==> src/rtl/ls_quad_access.sv <==
// Quadword Local Storage access unit: turns one 128-bit load/store request
// into 16 sequential byte beats on the registered exmemory port.
//
// Handshake: a request is taken on a rising edge where req_valid && req_ready.
// req_ready is high only in IDLE (and never while reset is low). A request
// presented while busy is ignored, so the requester keeps req_valid high.
// resp_valid is a one-cycle pulse with no back-pressure.
module ls_quad_access #(
    parameter int WIDTH = 32
) (
    input  logic             clk,
    input  logic             reset,
    input  logic             req_valid,
    output logic             req_ready,
    input  logic             req_write,
    input  logic [WIDTH-1:0] req_adr,
    input  logic [127:0]     req_wdata,
    output logic             resp_valid,
    output logic [127:0]     resp_rdata,
    input  logic [WIDTH-1:0] memdata,
    output logic             memread,
    output logic             memwrite,
    output logic [WIDTH-1:0] adr,
    output logic [WIDTH-1:0] writedata,
    output logic [1:0]       dbg_state
);

    localparam int         QBYTES = 16;
    localparam logic [3:0] LAST   = 4'(QBYTES - 1);

    typedef enum logic [1:0] {
        IDLE  = 2'd0,
        READ  = 2'd1,
        WRITE = 2'd2,
        DONE  = 2'd3
    } state_t;

    state_t             state_q, state_d;
    logic [3:0]         cnt_q, cnt_d;
    logic [WIDTH-5:0]   base_q, base_d;
    logic [119:0]       wbuf_q, wbuf_d;
    logic [119:0]       rbuf_q, rbuf_d;
    logic               memread_d, memwrite_d, resp_valid_d;
    logic [WIDTH-1:0]   adr_d, writedata_d;
    logic [127:0]       rdata_d;

    logic unused_bits;
    assign unused_bits = ^{memdata[WIDTH-1:8], req_adr[3:0]};

    assign req_ready = (state_q == IDLE) && reset;
    assign dbg_state = state_q;

    always_comb begin
        state_d      = state_q;
        cnt_d        = cnt_q;
        base_d       = base_q;
        wbuf_d       = wbuf_q;
        rbuf_d       = rbuf_q;
        memread_d    = 1'b0;
        memwrite_d   = 1'b0;
        resp_valid_d = 1'b0;
        adr_d        = adr;
        writedata_d  = writedata;
        rdata_d      = resp_rdata;
        case (state_q)
            IDLE: begin
                if (req_valid && req_ready) begin
                    base_d = req_adr[WIDTH-1:4];
                    cnt_d  = 4'd0;
                    adr_d  = {req_adr[WIDTH-1:4], 4'h0};
                    if (req_write) begin
                        state_d     = WRITE;
                        memwrite_d  = 1'b1;
                        wbuf_d      = req_wdata[119:0];
                        writedata_d = {{(WIDTH-8){1'b0}}, req_wdata[127:120]};
                    end else begin
                        state_d   = READ;
                        memread_d = 1'b1;
                    end
                end
            end
            READ: begin
                // Shift in MSB-first so byte 0 ends up in [127:120].
                rbuf_d = {rbuf_q[111:0], memdata[7:0]};
                if (cnt_q == LAST) begin
                    state_d      = DONE;
                    resp_valid_d = 1'b1;
                    rdata_d      = {rbuf_q, memdata[7:0]};
                end else begin
                    cnt_d     = cnt_q + 4'd1;
                    memread_d = 1'b1;
                    adr_d     = {base_q, cnt_d};
                end
            end
            WRITE: begin
                if (cnt_q == LAST) begin
                    state_d      = DONE;
                    resp_valid_d = 1'b1;
                end else begin
                    cnt_d       = cnt_q + 4'd1;
                    memwrite_d  = 1'b1;
                    adr_d       = {base_q, cnt_d};
                    writedata_d = {{(WIDTH-8){1'b0}}, wbuf_q[119:112]};
                    wbuf_d      = {wbuf_q[111:0], 8'h00};
                end
            end
            DONE: begin
                state_d = IDLE;
            end
            default: begin
                state_d = IDLE;
            end
        endcase
    end

    always_ff @(posedge clk or negedge reset) begin
        if (!reset) begin
            state_q    <= IDLE;
            cnt_q      <= 4'd0;
            base_q     <= '0;
            wbuf_q     <= '0;
            rbuf_q     <= '0;
            memread    <= 1'b0;
            memwrite   <= 1'b0;
            resp_valid <= 1'b0;
            adr        <= '0;
            writedata  <= '0;
            resp_rdata <= '0;
        end else begin
            state_q    <= state_d;
            cnt_q      <= cnt_d;
            base_q     <= base_d;
            wbuf_q     <= wbuf_d;
            rbuf_q     <= rbuf_d;
            memread    <= memread_d;
            memwrite   <= memwrite_d;
            resp_valid <= resp_valid_d;
            adr        <= adr_d;
            writedata  <= writedata_d;
            resp_rdata <= rdata_d;
        end
    end

endmodule

==> config.mk <==
export PLATFORM = ihp-sg13g2
export DESIGN_NAME = ls_quad_access
export DESIGN_NICKNAME = d
export VERILOG_FILES = /design/src/rtl/ls_quad_access.sv
export SDC_FILE = /design/constraint.sdc
export NUM_CORES = 1
export LEC_CHECK = 0
export BUFFER_PORTS_ARGS = -buffer_cell sg13g2_buf_2
export CAP_MARGIN = 20
export CORE_MARGIN = 20
export CORE_UTILIZATION = 25
export CTS_CLUSTER_SIZE = 6
export DETAILED_ROUTE_END_ITERATION = 7
export SETUP_SLACK_MARGIN = 0.1
export SYNTH_ARGS = -nofsm -noshare
export SYNTH_HDL_FRONTEND = slang
export SYNTH_SLANG_ARGS = --single-unit
==> constraint.sdc <==
create_clock -name clk -period 2.2 [get_ports clk]
set_input_delay 0.22 -clock clk [delete_from_list [all_inputs] [get_ports clk]]
set_output_delay 0.22 -clock clk [all_outputs]
set_load 0.02 [all_outputs]
==> results.yml, run 1 <==
power_and_ir_drop:
  leakage_nw: 6090
  vdd_drop_max_mv: 6.79
  powerDensity_nw_per_um2: 837
flow_run:
  maxCapViolations: 0
detailed_routing:
  num_vias: 10660
  avgRoutedWirePerCell_um: 40.1
  first_iter_violations: 368
  wl_metal4_um: 464
  drt-vias-per-instance: 6.18
  remaining_drc_errors: 0
  dr.pass1.iters: 4
  drt_wl_total_um: 69200
  dr_wl_metal3_um: 31400
  metal2Wirelength_um: 37300
  ant_nets: 0
synth:
  ys_ff_latch: 441
  synth_cell_types: 24
  syn_area_sq_um: 33800
  yosys_warnings: 1
  yosysSeqAreaShare: 0.638
  syn_area_per_cell_sq_um: 29.1
  syn_inst: 1165
  synth_top_flop_cell: "dfrbpq_1"
place:
  port_buffers: 341
  dp_hpwl_um: 54400
  globalplace.congestion: 0.557
floorplan:
  row_count: 96
  dieWidth_um: 408
  ios: 394
  tap_cells: 0
  core_sq_um: 133000
  die_h_um: 408
  dieArea_sq_um: 166000
  initial_core_util: 0.254
setup_path:
  endpoint: "wbuf_q[22]"
  critPathCaptureType: "register"
  r2r_start: "adr[1]"
  crit_path_max_fanout: 8
  r2r_end: "wbuf_q[22]"
  cp-start-kind: "register"
  cp.arrival_ns: 2.06
  r2r.worst_path.cells: 6
  startpoint: "adr[1]"
  path_class: "register to register"
  regToRegSetupSlack_ns: 0.36
  required_ns: 2.42
sta:
  min_period_over_period: 0.838
  rsz0062_at_grt: "false"
  tightestPinTransition_ns: 0.443
  setup_viol: 0
  whs_ns: 0.0799
  finalHoldViolCount: 0
  drv_fanout: 1
  max_slew_margin: 0.823
  fmax_mhz: 542
  min_period_ns: 1.84
  slew_violations: 0
  finalSetupTns_ns: 0
  fin_skew_ns: 0.0187
clocking:
  clockBufferDepth: 3
  root_buffer: "buf_16"
  clk_pin_slew_worst_paths_ns: 0.03
  cts_inserted_buffers: 91
  cts_tree: "done"
  cts.sink_count: 441
  cts_resized: 0
  clk_latency_ns: 0.34
  h-tree-depth: 4
grt:
  antenna_found_initial: 0
  grt_util_all_layers: 0.0539
  grt-ovfl-total: 0
  grt_pass1_wl_um: 101000
  grt_max_degree: 17
  grt_pass1_vias: 12421
finish:
  fill_cells: 8293
  final_cell_mix: "mux2_1, dfrbpq_1, buf_2, buf_1, buf_16"
  multiInputGateArea_sq_um: 10900
  fin_nets: 1916
  ff_latch_area_sq_um: 21600
  final_common_cell: "mux2_1"
  area_delta_synth_final_pct: 23.7
  drive_gt1_frac: 0.275
hold_path:
  hold_class: "input pin to register"
  hold_path_depth: 2
status:
  violations: "max-fanout violations"
  status: "finished with violations"
## Yosys cell counts, types with 3 or more instances
library cell / n / area (sq um)
mux2_1: 582 / 10600
and2_1: 11 / 99.8
a22oi_1: 4 / 43.4
buf_4: 18 / 261
buf_2: 27 / 245
buf_8: 19 / 448
buf_1: 33 / 240
dfrbpq_1: 441 / 21600
nand2b_1: 3 / 27.2
a21oi_1: 3 / 27.2
nor2b_1: 4 / 36.3
inv_1: 3 / 16.3
## metrics by stage
| stage | power [mW] | cells | setup WS, ns | utilization | instance area [sq um] |
|---|---|---|---|---|---|
| after floorplan | 23.4 | 1188 | 1.01 | - | 34000 |
| after global placement | 25.8 | 1622 | 0.458 | 0.280 | 37400 |
| after detailed placement | 26.1 | 1622 | 0.307 | 0.280 | 37400 |
| after CTS | 35.3 | 1720 | 0.296 | 0.313 | 41800 |
| after global routing | 36.5 | 1725 | 0.178 | 0.314 | 41900 |
| final | 35.0 | 1726 | 0.356 | 0.314 | 41900 |
## cell type report
cell class                 count  share of cell area
sequential                   441               0.516
multi-input combinational    621               0.261
timing repair buffer         538               0.113
clock buffer                  98               0.106
tie                           24             0.00416
inverter                       3            0.000390
antenna                        1            0.000130
## worst min path at each step
stage                          startpoint         endpoint  slack [ns]
final                           req_write          memread        0.08
after global routing           memdata[5]    resp_rdata[5]       0.002
after CTS                       req_write          memread       0.004
after detailed placement  resp_rdata[127]  resp_rdata[127]        0.31
after global placement            adr[17]          adr[17]        0.31
after floorplan               wbuf_q[110]      wbuf_q[110]        0.30
## metal layers
| layer | vias up | part of all wire | track usage |
|---|---|---|---|
| Metal4 | 0 | 0.0067 | 0 |
| Metal1 | 5611 | - | - |
| Metal5 | - | 0 | 0 |
| Metal2 | 5000 | 0.54 | 0.129 |
| Metal3 | 49 | 0.45 | 0.0898 |
## sequential cells by signal, summed over array words and instances (netlist names)
signal,flops
resp_rdata,128
memread,1
resp_valid,1
adr,32
wbuf_q,120
rbuf_q,120
memwrite,1
dbg_state,2
base_q,28
writedata,8
## cell families after synthesis
group / after synthesis / synth area share
buffers and inverters: 102 / 0.0384
muxes: 582 / 0.312
and+or+nand+nor: 29 / 0.00793
AOI/OAI and AO/OA: 9 / 0.00262
DFF: 441 / 0.638
xor gates and xnor gates: 1 / 0.000429
other: 1 / 0.000214
## report_power, final
group	total, mW	internal (mW)	switching (mW)
registers	18.1	16.4	1.74
logic	7.72	4.59	3.13
clock network	9.17	6.42	2.75
## critical path, stage by stage, from the launching register on
cell      delay (ns)
dfrbpq_1        0.24
nand4_1         0.41
a22oi_1         0.25
buf_8           0.15
buf_1           0.19
buf_1           0.26
mux2_1          0.21
## timing repair
action | CTS | global route
setup endpoints to repair | 0 | 1
setup buffers | 0 | 2
hold buffers | 0 | 3
endpoints found under the hold margin | 0 | 3
Note: power is estimated with default switching activity, not from simulation.
==> run 2: changes to the inputs <==
==> constraint.sdc (replaced) <==
create_clock -name clk -period 1.7 [get_ports clk]
set_input_delay 0.17 -clock clk [delete_from_list [all_inputs] [get_ports clk]]
set_output_delay 0.17 -clock clk [all_outputs]
set_load 0.02 [all_outputs]
==> run 2 against run 1 <==
The flow still finishes with violations (max-fanout violations). Utilization grew 0.68 points. Worst setup slack lost 0.17 ns. Final area up 2.2%. Non-clock buffer count increased by 50. Global-route usage hardly changed. Total power up 30%. Combinational power rose by 32%. Sequential power grew 30%. Critical path type unchanged. Largest cell class unchanged. Largest power group unchanged.
==> results.yml, run 2 (synthesized netlist as in run 1, its figures left out) <==
detailed_routing:
  avgRoutedWirePerCell_um: 39.1
  drt_wl_total_um: 69300
  ant_nets: 0
  num_vias: 10861
  routed.top_layer: "Metal4"
  wl_metal4_um: 599
  remaining_drc_errors: 0
  dr_wl_metal3_um: 31600
  drt-vias-per-instance: 6.12
  metal2Wirelength_um: 37100
  dr.pass1.iters: 4
  first_iter_violations: 454
finish:
  area_delta_synth_final_pct: 26.4
  final_cell_mix: "mux2_1, dfrbpq_1, buf_2, buf_1, buf_16"
  reg.largest.list: "resp_rdata: 128 flops, rbuf_q: 120 flops, wbuf_q: 120 flops"
  fin_nets: 1966
  final_cells: 1775
  drive_gt1_frac: 0.278
  final_common_cell: "mux2_1"
  final_cell_area_sq_um: 42800
  largest-register: "resp_rdata"
  antenna_cells: 0
  final_util: 0.321
  largest_reg_flops: 128
  fill_cells: 8219
clocking:
  root_buffer: "buf_16"
  cts.sink_count: 441
  h-tree-depth: 4
  clockBufferDepth: 3
  cts_inserted_buffers: 91
  clk_latency_ns: 0.35
  cts_tree: "done"
  clk_pin_slew_worst_paths_ns: 0.02
sta:
  slew_violations: 0
  tightestPinTransition_ns: 0.270
  min_period_over_period: 0.891
  drv_fanout: 1
  max_slew_margin: 0.892
  setup_viol: 0
  fmax_mhz: 660
  whs_ns: 0.113
  min_period_ns: 1.51
  finalHoldViolCount: 0
  fin_skew_ns: 0.0421
  finalSetupTns_ns: 0
  rsz0062_at_grt: "false"
setup_path:
  path_class: "register to register"
  cp-start-kind: "register"
  cp.arrival_ns: 1.72
  critPathCaptureType: "register"
  crit_path_max_fanout: 8
  required_ns: 1.91
  regToRegSetupSlack_ns: 0.19
grt:
  grt_pass1_vias: 12350
  grt-ovfl-total: 0
  grt_pass1_wl_um: 101000
  antenna_found_initial: 0
  grt_max_degree: 17
  grt_util_all_layers: 0.0538
place:
  dp_cells: 1632
  globalplace.congestion: 0.559
  dp_hpwl_um: 54500
  placed_cell_area_sq_um: 37600
  port_buffers: 341
power_and_ir_drop:
  p_sw_frac: 0.216
  leakage_nw: 6060
  comb_power_share: 0.224
  clock_power_share: 0.260
  vdd_drop_max_mv: 16.5
  p_int_mw: 35.7
  powerDensity_nw_per_um2: 1060
  p_switching_mw: 9.83
  pwr-share-seq: 0.516
flow_run:
  maxCapViolations: 0
floorplan:
  die_h_um: 408
  dieWidth_um: 408
  tap_cells: 0
  row_count: 96
  core_sq_um: 133000
  ios: 394
  initial_core_util: 0.254
  dieArea_sq_um: 166000
status:
  status: "finished with violations"
  violations: "max-fanout violations"
hold_path:
  hold_class: "input pin to register"
## run 2: cell count changes in the layout (fill, tap and decap cells not counted), moves of 3 or more
cell,previous run,this run
buf_1,159,150
dlygate4sd3_1,3,44
buf_2,364,367
buf_8,5,12
buf_4,8,16
## run 2: path summary, 6_finish.rpt
kind                       depth (start not counted)    startpoint             end
setup / recovery                                   8        adr[0]    writedata[4]
hold / removal                                     3  req_wdata[5]       wbuf_q[5]
setup reg to reg                                   8        adr[0]    writedata[4]
hold reg to reg                                    1    rbuf_q[25]      rbuf_q[33]
max in group asynchronous                          6         reset      wbuf_q[27]
min in group asynchronous                          3         reset  resp_rdata[61]
## run 2: area by class of cell
type | instances | area (sq um) | area share
inverters | 3 | 16.3 | 0.000382
flip-flops and latches | 441 | 21600 | 0.505
clock buffers | 98 | 4420 | 0.103
multi-input cells | 621 | 10900 | 0.256
tie cells | 24 | 174 | 0.00407
repair buffers | 588 | 5630 | 0.132
## run 2: critical path, cell delays in order (launching register included)
cell      delay [ns]
dfrbpq_1        0.25
nand4_1         0.18
buf_2           0.15
a22oi_1         0.13
buf_8           0.13
buf_4           0.12
buf_4           0.10
buf_2           0.14
mux2_1          0.19
## run 2: power groups by stage
stage / clock (mW) / sequential [mW] / combinational, mW
2_1_floorplan: 0 / 23.6 / 6.63
3_3_place_gp: 0 / 23.6 / 10.0
3_5_place_dp: 0 / 23.7 / 10.2
4_1_cts: 12.0 / 23.6 / 10.3
5_1_grt: 12.4 / 24.0 / 11.0
6_report: 11.8 / 23.5 / 10.2
## run 2: metrics by stage
step / total power, mW / setup WS, ns
final: 45.5 / 0.185
after global routing: 47.4 / 0.0827
after CTS: 45.9 / 0.0886
after detailed placement: 33.9 / 0.0213
after global placement: 33.6 / 0.153
after floorplan: 30.2 / 0.510
## run 2: per-layer routing
metal	vias up	GRT usage
Metal4	0	0.000252
Metal3	87	0.0901
Metal5	-	0
Metal1	5704	-
Metal2	5070	0.128
## run 2: repair_timing
| item | 4_1_cts | 5_1_grt |
|---|---|---|
| hold buffers | 34 | 10 |
| pin swaps | 0 | 1 |
| setup endpoints to repair | 12 | 103 |
| setup buffers | 0 | 1 |
| hold endpoints to repair | 42 | 10 |
| cloned | 0 | 0 |
| resized for setup | 4 | 17 |
==> run 3: changes to the inputs <==
--- a/config.mk
+++ b/config.mk
@@ -7,6 +7,7 @@
 export LEC_CHECK = 0
 export BUFFER_PORTS_ARGS = -buffer_cell sg13g2_buf_2
 export CAP_MARGIN = 20
+export CORE_ASPECT_RATIO = 1.2
 export CORE_MARGIN = 20
 export CORE_UTILIZATION = 25
 export CTS_CLUSTER_SIZE = 6
==> constraint.sdc (replaced) <==
create_clock -name clk -period 1.7 [get_ports clk]
set_input_delay 0.085 -clock clk [delete_from_list [all_inputs] [get_ports clk]]
set_output_delay 0.085 -clock clk [all_outputs]
set_load 0.02 [all_outputs]
==> run 3 against run 2 <==
The flow still finishes with violations (max-fanout violations). Largest cell class unchanged. Clock skew decreased by 0.012 ns. Utilization increased by 0.91 points. Sequential share of layout area decreased by 1.3 points. Hold slack got worse by 0.053 ns. Non-clock buffer count increased by 60. Clock-buffer cell count unchanged.
==> results.yml, run 3 (synthesized netlist as in run 1, its figures left out) <==
status:
  status: "finished with violations"
  violations: "max-fanout violations"
clocking:
  clk_latency_ns: 0.35
  h-tree-depth: 4
  root_buffer: "buf_16"
  cts.sink_count: 441
  clockBufferDepth: 3
  cts_setup_buffers: 0
  cts_tree: "done"
  clk_pin_slew_worst_paths_ns: 0.02
  cts_inserted_buffers: 91
detailed_routing:
  dr.pass1.iters: 4
  dr_wl_metal3_um: 30400
  avgRoutedWirePerCell_um: 38.3
  wl_metal4_um: 539
  first_iter_violations: 328
  drt_wl_total_um: 70400
  drt-vias-per-instance: 5.97
  remaining_drc_errors: 0
  ant_nets: 0
  num_vias: 10959
  metal2Wirelength_um: 39500
finish:
  reg.largest.list: "resp_rdata: 128 flops, rbuf_q: 120 flops, wbuf_q: 120 flops"
  area_delta_synth_final_pct: 29.7
  final_util: 0.330
  ff_latch_area_sq_um: 21600
  final_cell_area_sq_um: 43900
  final_cell_mix: "mux2_1, dfrbpq_1, buf_2, buf_1, dlygate4sd3_1"
  fin_nets: 2026
  multiInputGateArea_sq_um: 10900
  final_cells: 1835
  fill_cells: 8087
  final_common_cell: "mux2_1"
  antenna_cells: 0
  drive_gt1_frac: 0.271
  largest_reg_flops: 128
  largest-register: "resp_rdata"
sta:
  setup_viol: 0
  max_slew_margin: 0.878
  fmax_mhz: 696
  whs_ns: 0.0597
  drv_fanout: 1
  tightestPinTransition_ns: 0.307
  rsz0062_at_grt: "false"
  min_period_ns: 1.44
  finalHoldViolCount: 0
  finalSetupTns_ns: 0
  fin_ws_ns: 0.263
  slew_violations: 0
  min_period_over_period: 0.845
  fin_skew_ns: 0.0297
floorplan:
  initial_core_util: 0.254
  ios: 394
  core_sq_um: 133000
  dieWidth_um: 376
  die_h_um: 443
  row_count: 105
  dieArea_sq_um: 167000
  tap_cells: 0
place:
  placed_cell_area_sq_um: 37600
  dp_hpwl_um: 54100
  globalplace.congestion: 0.561
  dp_slack_ns: 0.161
  dp_cells: 1624
  port_buffers: 341
grt:
  antenna_found_initial: 0
  grt_pass1_vias: 12554
  grt_pass1_wl_um: 103000
  grt_util_all_layers: 0.0544
  grt-ovfl-total: 0
  grt_max_degree: 17
power_and_ir_drop:
  p_int_mw: 35.8
  p_switching_mw: 9.96
  vdd_drop_max_mv: 12.1
  powerDensity_nw_per_um2: 1040
  pwr-share-seq: 0.512
  leakage_nw: 6000
  p_sw_frac: 0.218
  fin_total_pwr_mw: 45.7
  comb_power_share: 0.228
  clock_power_share: 0.259
hold_path:
  hold_class: "input pin to register"
  hold_end: "wbuf_q[84]"
  hold_path.startpoint: "req_wdata[84]"
  hold_path_depth: 3
setup_path:
  r2r_end: "wbuf_q[68]"
  crit_path_max_fanout: 8
  r2r.worst_path.cells: 6
  cp-start-kind: "register"
  path_class: "register to register"
  critPathCaptureType: "register"
  r2r_start: "dbg_state[0]"
  regToRegSetupSlack_ns: 0.26
  cp.arrival_ns: 1.63
  required_ns: 1.90
flow_run:
  maxCapViolations: 0
run 3: worst max-delay path by stage:
stage | start | end | slack, ns | depth (start not counted)
final | dbg_state[0] | wbuf_q[68] | 0.26 | 6
after global routing | adr[0] | writedata[6] | 0.10 | 6
after CTS | dbg_state[1] | req_ready | 0.13 | 5
after detailed placement | adr[0] | wbuf_q[46] | 0.16 | 6
after global placement | adr[0] | wbuf_q[55] | 0.20 | 6
after floorplan | dbg_state[0] | wbuf_q[107] | 0.51 | 7
run 3: layer usage:
metal   track usage  share of wire
Metal5            0              0
Metal3       0.0856           0.43
Metal2        0.137           0.56
Metal4            0         0.0077
run 3: power by group through the flow:
stage          logic [mW]  clock network (mW)  registers [mW]
2_1_floorplan        6.63                   0            23.6
3_3_place_gp         10.2                   0            23.5
3_5_place_dp         10.4                   0            23.6
4_1_cts              10.6                12.0            23.6
5_1_grt              11.2                12.4            24.0
6_report             10.4                11.9            23.4
run 3: cell type report:
class,count,share of cell area
clock buffers,98,0.101
inverters,3,0.000372
multi-input cells,621,0.249
flip-flops and latches,441,0.492
tie cells,24,0.00397
repair buffers,648,0.154
run 3: critical path, cell delays in order (launching register included):
cell and delay [ns]:
dfrbpq_1 0.26, nand2b_1 0.13, buf_8 0.11, buf_1 0.19, buf_1 0.26, mux2_1 0.23
mux2_1 0.12
run 3: what timing repair did:
item | 4_1_cts | 5_1_grt
endpoints found under the hold margin | 126 | 0
gates resized for setup | 0 | 7
setup endpoints to repair | 0 | 36
hold buffers | 113 | 0
